$ cat config.mk
export PLATFORM = asap7
export DESIGN_NAME = comparator_4bit_dataflow
export DESIGN_NICKNAME = d
export VERILOG_FILES = /design/src/rtl/comparator_4bit_dataflow.sv
export SDC_FILE = /design/constraint.sdc
export NUM_CORES = 1
export LEC_CHECK = 0
export ABC_AREA = 1
export CAP_MARGIN = 20
export CORE_MARGIN = 1.2
export CORE_UTILIZATION = 40
export CORNER = WC
export DETAILED_ROUTE_END_ITERATION = 7
export DONT_BUFFER_PORTS = 1
export SETUP_SLACK_MARGIN = 20.0
export SYNTH_ARGS = -nofsm -noshare
export SYNTH_HDL_FRONTEND = slang
export SYNTH_SLANG_ARGS = --single-unit
$ cat constraint.sdc
# times in ps, capacitances in fF
create_clock -name clk -period 400 [get_ports clk]
set_clock_uncertainty 15 [all_clocks]
set_input_delay 80 -clock clk [delete_from_list [all_inputs] [get_ports clk]]
set_output_delay 80 -clock clk [all_outputs]
set_load 5 [all_outputs]
$ cat src/rtl/comparator_4bit_dataflow.sv
// -----------------------------------------------------------------------------
// comparator_4bit_dataflow
//
// Registered 4-bit unsigned magnitude comparator with saturating result counters.
// The compare itself is pure dataflow: one XNOR per bit position, and the
// "greater than" term is resolved from the MSB downward. A strobed sample loads
// the one-hot result into flops, and the counter for that result is bumped.
//
// Ports
//   clk                 sole clock, rising edge
//   rst                 asynchronous, active-high reset
//   en                  sample strobe; high = compare and register this cycle
//   a3..a0              operand A, a3 is the MSB (unsigned 0..15)
//   b3..b0              operand B, b3 is the MSB (unsigned 0..15)
//   x                   registered A > B
//   y                   registered A == B
//   z                   registered A < B
//   valid               high once x/y/z hold a sampled result
//   gt_cnt/eq_cnt/lt_cnt  saturating (255) counts of sampled GT/EQ/LT results
// -----------------------------------------------------------------------------
module comparator_4bit_dataflow (
   input  logic       clk,
   input  logic       rst,
   input  logic       en,
   input  logic       a3,
   input  logic       a2,
   input  logic       a1,
   input  logic       a0,
   input  logic       b3,
   input  logic       b2,
   input  logic       b1,
   input  logic       b0,
   output logic       x,
   output logic       y,
   output logic       z,
   output logic       valid,
   output logic [7:0] gt_cnt,
   output logic [7:0] eq_cnt,
   output logic [7:0] lt_cnt
);

   // Per-bit equality: ei is high when ai and bi agree.
   logic e3, e2, e1, e0;
   logic gt, eq, lt;

   assign e3 = ~(a3 ^ b3);
   assign e2 = ~(a2 ^ b2);
   assign e1 = ~(a1 ^ b1);
   assign e0 = ~(a0 ^ b0);

   assign eq = e3 & e2 & e1 & e0;

   // A wins at the highest bit where the operands differ; every term is gated
   // by equality of all more-significant bits.
   assign gt = (a3 & ~b3)
             | (e3 & a2 & ~b2)
             | (e3 & e2 & a1 & ~b1)
             | (e3 & e2 & e1 & a0 & ~b0);

   // Exactly one of gt/eq/lt holds, so lt needs no magnitude logic of its own.
   assign lt = ~gt & ~eq;

   // NOTE: state is updated with non-blocking assignments so every flop samples
   // the pre-edge values; blocking here would create order-dependent races.
   always_ff @(posedge clk or posedge rst) begin
      if (rst) begin
         x      <= 1'b0;
         y      <= 1'b0;
         z      <= 1'b0;
         valid  <= 1'b0;
         gt_cnt <= 8'd0;
         eq_cnt <= 8'd0;
         lt_cnt <= 8'd0;
      end else if (en) begin
         x     <= gt;
         y     <= eq;
         z     <= lt;
         valid <= 1'b1;
         // Counters stop at all-ones instead of wrapping back to zero.
         if (gt && (gt_cnt != 8'hff)) gt_cnt <= gt_cnt + 8'd1;
         if (eq && (eq_cnt != 8'hff)) eq_cnt <= eq_cnt + 8'd1;
         if (lt && (lt_cnt != 8'hff)) lt_cnt <= lt_cnt + 8'd1;
      end
   end

endmodule

Word-level counts from Yosys, hierarchy flattened
Index checks and enable logic that the tools add are counted.

Shifts and indexed selects: 0. Multiply operators: 0. Bitwise gates (word level): 28. Multiplexer cells: 0. Reductions and logical operators: 6. Divide/modulo/power cells: 0. Eq/ne operators: 3. $add $sub $neg: 3. Magnitude comparators: 0.

Operator list (number): 8-bit by 1-bit adder with 8-bit output, second input constant (3); 8-bit inequality test, second input constant (3); 1-bit AND (11); 1-bit NOT (10); 2-bit AND reduction (3); 1-bit XOR (4); 1-bit logical AND (3); 1-bit OR (3).

Word-level logic and storage cells: 47. Input bits: 11. ROM bits: 0. Bits in registers: 28. Memory bits (writable): 0. Memories kept: 0. Latch bits: 0. Output and inout port bits: 28.

Depth between registers and ports, before layout
Gate-level depths: netlist (run 1).

Word-level depth: 11. Gate-level depth with buffers: 8. Depth with buffers taken out: 8.

Worst setup path after synthesis (run 1)
No wires, ideal clock.

Path type: register to register. Start: register gt_cnt[0]. End: register gt_cnt[0]. Setup slack: -11.3 ps. Arrival: 359.2 ps. Cell stages (with the launch flop): 9. Setup time: 37.1 ps. Buffers on the path: 1. Period minus slack after synthesis: 411.3 ps. Cell sequence: DFFASRHQNx1 -> NOR2x1 -> NAND2x1 -> NOR2x1 -> AND3x1 -> BUFx4f -> INVx2 -> NAND3x1 -> NAND2x1.

Word-level cells in the longest chain between the ends: 3. Elaborated cells on any way between the ends: 4. Those cells by class: add/sub: 1; eq/ne: 1; reduce/logical: 2.

RTL lines: from (decl) (line 37) `output logic [7:0] gt_cnt,`; from (signal assigned) (line 80) `if (gt && (gt_cnt != 8'hff)) gt_cnt <= gt_cnt + 8'd1;`; parallel branches: the longest is 3 deep, another holds 8-bit by 1-bit adder with 8-bit output.

Parallel ways; which one is timed is not known. A chain may end at the register's enable or synchronous reset.

Worst setup path after layout (run 1)
Start: register lt_cnt[2]. End: register lt_cnt[6].

Word-level cells in the longest chain between the ends: 3. Elaborated cells on any way between the ends: 4. Those cells by class: add/sub: 1; eq/ne: 1; reduce/logical: 2.

RTL lines: from (decl) (line 39) `output logic [7:0] lt_cnt`; from (signal assigned) (line 82) `if (lt && (lt_cnt != 8'hff)) lt_cnt <= lt_cnt + 8'd1;`; parallel branches: the longest is 3 deep, another holds 8-bit by 1-bit adder with 8-bit output.

Parallel ways; which one is timed is not known.

==> results of run 1 <==
[worst min-delay path, cell delays in order]
cell and delay [ps]:
OAI21x1 8, NOR2x2 24, AO21x1 33
[per-layer routing]
layer | routed length (um) | GRT usage [%]
M7 | 0 | 0
M3 | 234 | 10.30
M4 | 35 | 1.928
M5 | 15 | 1.273
M2 | 204 | 11.58
M6 | 0 | 0
[kinds of logic (layout without fill, tap and decap cells)]
group / count (synthesis) / after routing
AND/OR/NAND/NOR: 88 / 88
buffers and inverters: 42 / 75
AO/OA/AOI/OAI: 28 / 28
flip-flops: 28 / 28
XOR/XNOR: 25 / 25
other: 1 / 28
[worst min path at each step]
stage	from	end	slack [ps]	cells after the start
2_1_floorplan	valid	valid	63	1
4_1_cts	en	gt_cnt[5]	13	3
5_1_grt	en	gt_cnt[6]	11	3
3_5_place_dp	valid	valid	71	1
6_report	en	z	13	3
3_3_place_gp	valid	valid	70	1
[cell usage in the layout (no fill, tap or decap)]
cell type     n
NAND3x2       1
BUFx6f        2
DFFASRHQNx1  28
AO21x1        7
INVx1        20
INVx2        17
NOR2x2        3
OAI21x1      16
AND4x1        1
XNOR2x2       3
INVx4         1
NOR3x1        1
AND3x4        1
AND3x1        3
NAND2x2       3
XOR2x2       21
BUFx8         1
NOR2x1       19
TIEHIx1      28
BUFx2        27
INVx3         1
NAND3x1      16
AOI21x1       5
INVx6         1
NAND2x1      37
BUFx3         5
AND2x2        2
XOR2x1        1
AND4x2        1
[flip-flops by register name (all words and copies together) (netlist names)]
register	cells
gt_cnt	8
lt_cnt	8
y	1
valid	1
eq_cnt	8
x	1
z	1
[stage by stage]
stage | instance area (um2) | utilization (%)
after floorplan | 30.62 | -
after global placement | 33.75 | 49.47
after detailed placement | 33.75 | 49.47
after CTS | 34.77 | 50.96
after global routing | 35.34 | 51.79
final | 35.34 | 51.79
[power breakdown]
group	leakage [nW]	switching, W	total [W]	internal, W
clock network	6.13	0.0000195	0.0000322	0.0000127
registers	59.1	0.0000114	0.0000820	0.0000705
logic	278	0.0000855	0.000144	0.0000579
total	343	0.000116	0.000258	0.000141
[cell usage after synthesis (2+ instances only)]
cell         number
NAND2x1          39
NAND3x1          17
XOR2x2           21
INVx2             9
AND2x2            2
AND4x1            2
DFFASRHQNx1      28
NOR2x1           21
XNOR2x2           3
AND3x1            4
AOI21x1           5
AO21x1            7
INVx1            30
OAI21x1          16
[cell type report]
cell class / instances / area, um2 / area share, %
Clock buffer: 4 / 0.3937 / 1.114
Inverter: 40 / 2.143 / 6.064
Multi-Input combinational cell: 141 / 16.74 / 47.36
Sequential cell: 28 / 10.61 / 30.03
Tap cell: 60 / 1.750 / 4.950
Tie cell: 28 / 1.225 / 3.465
Timing Repair Buffer: 31 / 2.479 / 7.013
[what timing repair did]
action,in CTS,in global routing
resized for setup,7,12
hold buffers,2,0
pin swaps,2,5
endpoints found under the hold margin,29,0
endpoints found under the setup margin,15,22
setup buffers,5,3
==> impl_metrics.py, run 1 <==
metrics = {
    "critical_path": {
        "critPathSlowestCell": "DFFASRHQNx1",
        "critPathCaptureType": "flip-flop",
        "cp_common_cell": "NAND2x1",
        "path_cells": "BUFx3 -> NOR2x1 -> AND3x4 -> NAND2x1 -> XOR2x2 -> NAND3x1 -> NAND2x1",
        "critical_path_class": "reg -> reg",
        "cp.required_ps": 446,
        "r2r_cells": 7,
        "r2r-end": "lt_cnt[6]",
        "ff2ff_setup_slack_ps": 24,
        "arrival_ps": 422,
        "cp.depth": 7,
        "worstPathBufferInverterCount": 1,
        "critPathTopFamily": "simple AND/OR/NAND/NOR gates",
        "cp_slowest_stage_delay_ps": 116,
        "crit_path_max_fanout": 2,
        "start_kind": "flip-flop",
        "worstReg2RegStart": "lt_cnt[2]",
        "startpoint": "lt_cnt[2]",
        "crit_end": "lt_cnt[6]",
    },
    "detailed_routing": {
        "dr_total_vias": 1804,
        "drc": 0,
        "drtPass1Iterations": 3,
        "ant_nets": 0,
        "post_drt_wl_per_cell_um": 1.473,
        "drtIter0Drc": 24,
        "wirelength_um": 489,
        "viasPerCell": 5.434,
    },
    "cells_and_area": {
        "n_fill_cell": 405,
        "finalNetCount": 284,
        "diodes": 0,
        "fin_cells": 332,
        "layout-drive-gt1-share_pct": 33.09,
        "area_delta_synth_final_pct": 21.87,
    },
    "cts": {
        "clock_sinks": 28,
        "clk_pin_slew_ps": 76,
        "clockBufferDepth": 2,
        "h-tree-depth": 1,
        "cts_tree": "done",
        "cts_buffers": 3,
        "root_buffer": "BUFx2",
        "clk_latency_ps": 78,
    },
    "power": {
        "ir_drop_mv": 1.518,
        "p_leak_nw": 343.4,
        "power_density_nw_per_um2": 7300,
        "power_w": 0.0002580,
    },
    "die": {
        "ios": 39,
        "start_util_pct": 42.50,
        "rows": 30,
        "dieArea_um2": 119.1,
        "core_area_um2": 68.23,
        "die_w_um": 10.91,
        "die_h_um": 10.91,
    },
    "timing": {
        "worst_slew_pin_slew_ps": 190.8,
        "holdWs_ps": 13.30,
        "finalMaxSlewViolations": 0,
        "slew_headroom_pct": 40.39,
        "fmax_mhz": 2661,
        "finalHoldViolations": 0,
        "setup_viol": 0,
        "rsz0062_at_grt": "true",
        "fin_crit_sh_pct": 93.97,
        "min_period_ps": 375.9,
        "tns_ps": 0,
        "worst_slack_ps": 24.14,
    },
    "worst_hold_path": {
        "hold_path_class": "in -> reg",
    },
    "synthesis": {
        "synth_xor_area_share_pct": 13.88,
        "synth_area_leaders": "DFFASRHQNx1 37%, NAND2x1 12%, XOR2x2 12%",
        "async_reset_ff_share_pct": 100.0,
        "ys.flop_type": "DFFASRHQNx1",
        "yosys_warnings": 1,
        "ys_seq_area_share_pct": 36.60,
        "synth_comb_area_leader": "simple AND/OR/NAND/NOR gates",
        "synthSimpleGateAreaFrac_pct": 31.57,
        "synth_area_per_cell_um2": 0.1368,
        "synth_top_area_share_pct": 36.60,
        "synth_cells": 212,
        "netlist-cell-type-count": 22,
        "synth_top_cell_by_area": "DFFASRHQNx1",
        "synth_compound_gate_area_share_pct": 10.56,
        "synth_seq_cells": 28,
        "synth_fa_ha_area_share_pct": 0,
        "netlist_area_um2": 29.00,
    },
    "global_routing": {
        "track_usage_pct": 5.165,
        "grt_start_max_net_pins": 29,
        "grt_pass1_vias": 1733,
        "grt_pass1_wl_um": 802,
        "overflow": 0,
    },
    "placement": {
        "place_congestion": 0.5124,
        "place_inst": 318,
        "hpwl_um": 385.6,
        "pre_cts_ws_ps": 12.50,
        "port_buffers": 0,
    },
    "outcome": {
        "status": "complete, no violations",
    },
    "flow_run": {
        "cap_violations": 0,
    },
}
Note: power is estimated with default switching activity, not from simulation.
==> run 2, diff against run 1 <==
- PLACE_DENSITY: not set -> 0.67
==> run 2 against run 1 <==
Largest power group unchanged. Count of clock-buffer cells in the layout down 1. Routed wire length unchanged. Critical path depth unchanged. Sequential share of layout area is 0.20 points higher. Sequential power is essentially flat. Hold slack improved by 2.9 ps. Via count decreased by 0.78%. Fmax shrank 0.66%. Utilization decreased by 0.34 points. Setup slack worse by 2.5 ps.
==> impl_metrics.py, run 2 (synthesis results as in run 1) <==
metrics = {
    "placement": {
        "port_buffers": 0,
        "hpwl_um": 392.1,
        "place_congestion": 0.5217,
    },
    "die": {
        "start_util_pct": 42.50,
        "rows": 30,
        "ios": 39,
        "core_area_um2": 68.23,
        "dieArea_um2": 119.1,
        "die_h_um": 10.91,
        "die_w_um": 10.91,
    },
    "cts": {
        "cts_buffers": 3,
        "root_buffer": "BUFx2",
        "h-tree-depth": 1,
        "cts_tree": "done",
        "clockBufferDepth": 2,
        "clk_pin_slew_ps": 68,
        "clk_latency_ps": 75,
        "clock_sinks": 28,
    },
    "cells_and_area": {
        "layout_commonest_cell": "NAND2x1",
        "layout-drive-gt1-share_pct": 33.21,
        "top_regs": "eq_cnt x8, gt_cnt x8, lt_cnt x8",
        "n_fill_cell": 378,
        "fin_util_pct": 51.45,
        "diodes": 0,
        "layout_common_cells": "38 x NAND2x1, 28 x BUFx2, 28 x DFFASRHQNx1, 28 x TIEHIx1, 21 x XOR2x2",
        "finalNetCount": 284,
        "area_delta_synth_final_pct": 21.06,
    },
    "worst_hold_path": {
        "hold_path_class": "in -> reg",
    },
    "timing": {
        "rsz0062_at_grt": "true",
        "min_period_ps": 378.3,
        "fin_crit_sh_pct": 94.59,
        "finalHoldViolations": 0,
        "setup_viol": 0,
        "tns_ps": 0,
        "worst_slew_pin_slew_ps": 191.6,
        "finalMaxSlewViolations": 0,
        "fmax_mhz": 2643,
        "slew_headroom_pct": 40.11,
        "holdWs_ps": 16.23,
    },
    "global_routing": {
        "overflow": 0,
        "track_usage_pct": 5.232,
        "grt_start_max_net_pins": 29,
        "grt_pass1_vias": 1754,
        "grt_pass1_wl_um": 816,
        "use_m2_pct": 10.89,
        "grt.busiest_layer": "M3",
        "use_m4_pct": 1.862,
        "m3_usage_pct": 11.01,
    },
    "critical_path": {
        "crit_path_max_fanout": 3,
        "worstPathBufferInverterCount": 1,
        "path_cells": "BUFx3 -> NOR2x1 -> AND3x4 -> NAND2x1 -> XOR2x2 -> NAND3x1 -> NAND2x1",
        "cp.required_ps": 442,
        "critPathCaptureType": "flip-flop",
        "start_kind": "flip-flop",
        "cp_common_cell": "NAND2x1",
        "cp_slowest_stage_delay_ps": 113,
        "critical_path_class": "reg -> reg",
        "critPathSlowestCell": "DFFASRHQNx1",
        "arrival_ps": 420,
        "critPathTopFamily": "simple AND/OR/NAND/NOR gates",
    },
    "outcome": {
        "status": "complete, no violations",
    },
    "detailed_routing": {
        "wirelength_um": 489,
        "drc": 0,
        "viasPerCell": 5.408,
        "post_drt_wl_per_cell_um": 1.477,
        "drtIter0Drc": 31,
        "dr_total_vias": 1790,
        "ant_nets": 0,
        "drtPass1Iterations": 2,
    },
    "power": {
        "power_density_nw_per_um2": 7142,
        "p_leak_nw": 337.6,
        "ir_drop_mv": 1.948,
        "power_w": 0.0002507,
    },
    "flow_run": {
        "cap_violations": 0,
    },
}
## run 2: worst register-to-register path: cells and delay by family, from the launching register on
family / cells / stage delay [ps]
buf+inv: 1 / 38
simple gates: 5 / 138
flops: 1 / 113
xor+xnor: 1 / 55
## run 2: layer usage
layer  vias up  routed length [um]
M1         734                   -
M2         961                 180
M3          74                 250
M4          21                  40
M5           0                  17
M6           0                   0
M7           -                   0
## run 2: where the power goes
group | switching, W | total (W) | internal, W | leakage, nW
registers | 0.0000117 | 0.0000823 | 0.0000705 | 59.1
clock network | 0.0000181 | 0.0000242 | 0.00000612 | 2.83
logic | 0.0000862 | 0.000144 | 0.0000578 | 276
## run 2: stage by stage
stage,instances,instance area [um2],worst slack (ps)
floorplan,239,30.62,16.61
global placement,318,33.75,17.53
detailed placement,318,33.75,15.36
CTS,326,34.41,15.06
global route,331,35.11,6.530
finish,331,35.11,21.65
## run 2: what timing repair did
item	CTS	global route
setup buffers	4	5
hold buffers	1	0
pin swaps	1	4
endpoints found under the hold margin	14	0
resized for setup	3	13
setup endpoints to repair	12	22
## run 2: final timing paths
check	startpoint	end	slack, ps	cells past startpoint
max	lt_cnt[2]	lt_cnt[6]	22	7
max in group asynchronous	rst	gt_cnt[0]	296	2
min	en	gt_cnt[5]	16	3
min in group asynchronous	rst	eq_cnt[0]	25	2
max reg2reg	lt_cnt[2]	lt_cnt[6]	22	7
min reg2reg	valid	valid	69	1
## run 2: cell type report
cell class	count	area, um2	area share [%]
tie cells	28	1.225	3.488
clock buffers	3	0.2187	0.6229
repair buffers	31	2.406	6.852
inverters	40	2.158	6.146
flip-flops and latches	28	10.61	30.23
well taps	60	1.750	4.983
multi-input cells	141	16.74	47.67
==> run 3, diff against run 2 <==
- CORE_UTILIZATION: 40 -> 35
- PLACE_DENSITY: 0.67 -> 0.61
==> run 3 against run 2 <==
Fmax up 1.3%. Register-to-register slack better by 5 ps. Via count grew 4.6%. Routed wire length grew 3.3%. Sequential share of layout area decreased by 0.88 points. Combinational power rose by 4%. Critical path type is now reg -> out.
==> impl_metrics.py, run 3 (synthesis results as in run 1) <==
metrics = {
    "global_routing": {
        "grt_pass1_wl_um": 835,
        "grt_pass1_vias": 1781,
        "m3_usage_pct": 9.529,
        "track_usage_pct": 4.756,
        "grt.busiest_layer": "M2",
        "grt_start_max_net_pins": 29,
        "use_m4_pct": 1.607,
        "use_m2_pct": 10.84,
        "overflow": 0,
    },
    "cells_and_area": {
        "diodes": 0,
        "final_area_um2": 36.16,
        "area_delta_synth_final_pct": 24.68,
        "layout_common_cells": "37 x NAND2x1, 30 x BUFx2, 28 x DFFASRHQNx1, 28 x TIEHIx1, 21 x XOR2x2",
        "finalNetCount": 290,
        "top_regs": "eq_cnt x8, gt_cnt x8, lt_cnt x8",
        "fin_cells": 344,
        "area.sequential_um2": 10.61,
        "n_fill_cell": 429,
        "multi_input_area_um2": 16.80,
        "layout-drive-gt1-share_pct": 35.97,
        "layout_commonest_cell": "NAND2x1",
    },
    "timing": {
        "finalHoldViolations": 0,
        "worst_slack_ps": 26.34,
        "setup_viol": 0,
        "worst_slew_pin_slew_ps": 199.2,
        "rsz0062_at_grt": "true",
        "min_period_ps": 373.7,
        "fmax_mhz": 2676,
        "tns_ps": 0,
        "finalMaxSlewViolations": 0,
        "fin_crit_sh_pct": 93.42,
        "slew_headroom_pct": 37.74,
    },
    "placement": {
        "place_inst": 325,
        "place_congestion": 0.5007,
        "pre_cts_ws_ps": 13.53,
        "dpl_cell_area_um2": 34.00,
        "hpwl_um": 388.8,
        "port_buffers": 0,
    },
    "cts": {
        "clk_latency_ps": 78,
        "cts_buffers": 3,
        "clock_sinks": 28,
        "cts_tree": "done",
        "clk_pin_slew_ps": 75,
        "root_buffer": "BUFx2",
        "clockBufferDepth": 2,
        "h-tree-depth": 1,
    },
    "die": {
        "core_area_um2": 80.35,
        "dieArea_um2": 132.3,
        "start_util_pct": 36.09,
        "die_h_um": 11.50,
        "die_w_um": 11.50,
        "ios": 39,
        "rows": 33,
    },
    "critical_path": {
        "ff2ff_setup_slack_ps": 26,
        "arrival_ps": 279,
        "critPathCaptureType": "output port",
        "start_kind": "flip-flop",
        "crit_path_max_fanout": 2,
        "cp.required_ps": 305,
        "critical_path_class": "reg -> out",
    },
    "power": {
        "swShare_pct": 45.25,
        "power_density_nw_per_um2": 7301,
        "p_leak_nw": 358.6,
        "clockPowerShare_pct": 12.3,
        "power_w": 0.0002640,
        "p_seq_share_pct": 30.9,
        "p_comb_share_pct": 56.8,
        "p_switching_w": 0.0001194,
        "p_int_w": 0.0001442,
        "ir_drop_mv": 1.824,
    },
    "outcome": {
        "status": "complete, no violations",
    },
    "flow_run": {
        "cap_violations": 0,
    },
    "detailed_routing": {
        "drc": 0,
        "dr_total_vias": 1873,
        "ant_nets": 0,
        "drtPass1Iterations": 3,
        "viasPerCell": 5.445,
        "post_drt_wl_per_cell_um": 1.468,
        "wirelength_um": 505,
        "drtIter0Drc": 35,
    },
    "worst_hold_path": {
        "hold_path_class": "in -> reg",
    },
}
==> run 3: power groups by stage <==
stage	registers, W	logic [W]	clock network (W)
finish	0.0000815	0.000150	0.0000325
CTS	0.0000811	0.000145	0.0000334
global route	0.0000826	0.000158	0.0000349
detailed placement	0.0000829	0.000140	0
floorplan	0.0000857	0.000114	0
global placement	0.0000829	0.000139	0
==> run 3: worst paths after layout <==
kind	startpoint	cells past startpoint	to
max in group asynchronous	rst	2	gt_cnt[3]
min in group asynchronous	rst	2	eq_cnt[7]
worst min-delay path	en	3	z
worst max-delay path	lt_cnt[3]	2	lt_cnt[3]
worst min register to register	valid	1	valid
worst max register to register	gt_cnt[1]	8	gt_cnt[6]
==> run 3: worst max-delay path: stages, from the launching register on <==
cell,delay (ps)
DFFASRHQNx1,122
BUFx2,47
INVx2,31
==> run 3: area by class of cell <==
class	instances	area share [%]
multi-input cells	141	46.45
flip-flops and latches	28	29.35
tie cells	28	3.387
repair buffers	37	8.347
clock buffers	4	1.089
well taps	66	5.323
inverters	40	6.048
==> run 3: metrics by stage <==
stage | utilization (%) | hold WS (ps)
after detailed placement | 42.32 | 70.84
after global placement | 42.32 | 70.14
after global routing | 45.00 | 10.71
after CTS | 43.64 | 10.88
after floorplan | - | 63.20
final | 45.00 | 13.18
==> run 3: routing by layer <==
| metal | share of wire (%) | vias up | routed length [um] |
|---|---|---|---|
| M1 | - | 748 | - |
| M2 | 40 | 1039 | 202 |
| M3 | 49 | 66 | 249 |
| M4 | 7.3 | 20 | 37 |
| M5 | 3.0 | 0 | 15 |
| M6 | 0 | 0 | 0 |
| M7 | 0 | - | 0 |
==> run 3: timing repair <==
action,CTS,global route
hold buffers,2,0
resized for setup,9,16
endpoints found under the setup margin,17,25
setup buffers,5,8
endpoints found under the hold margin,29,0
pin swaps,2,9
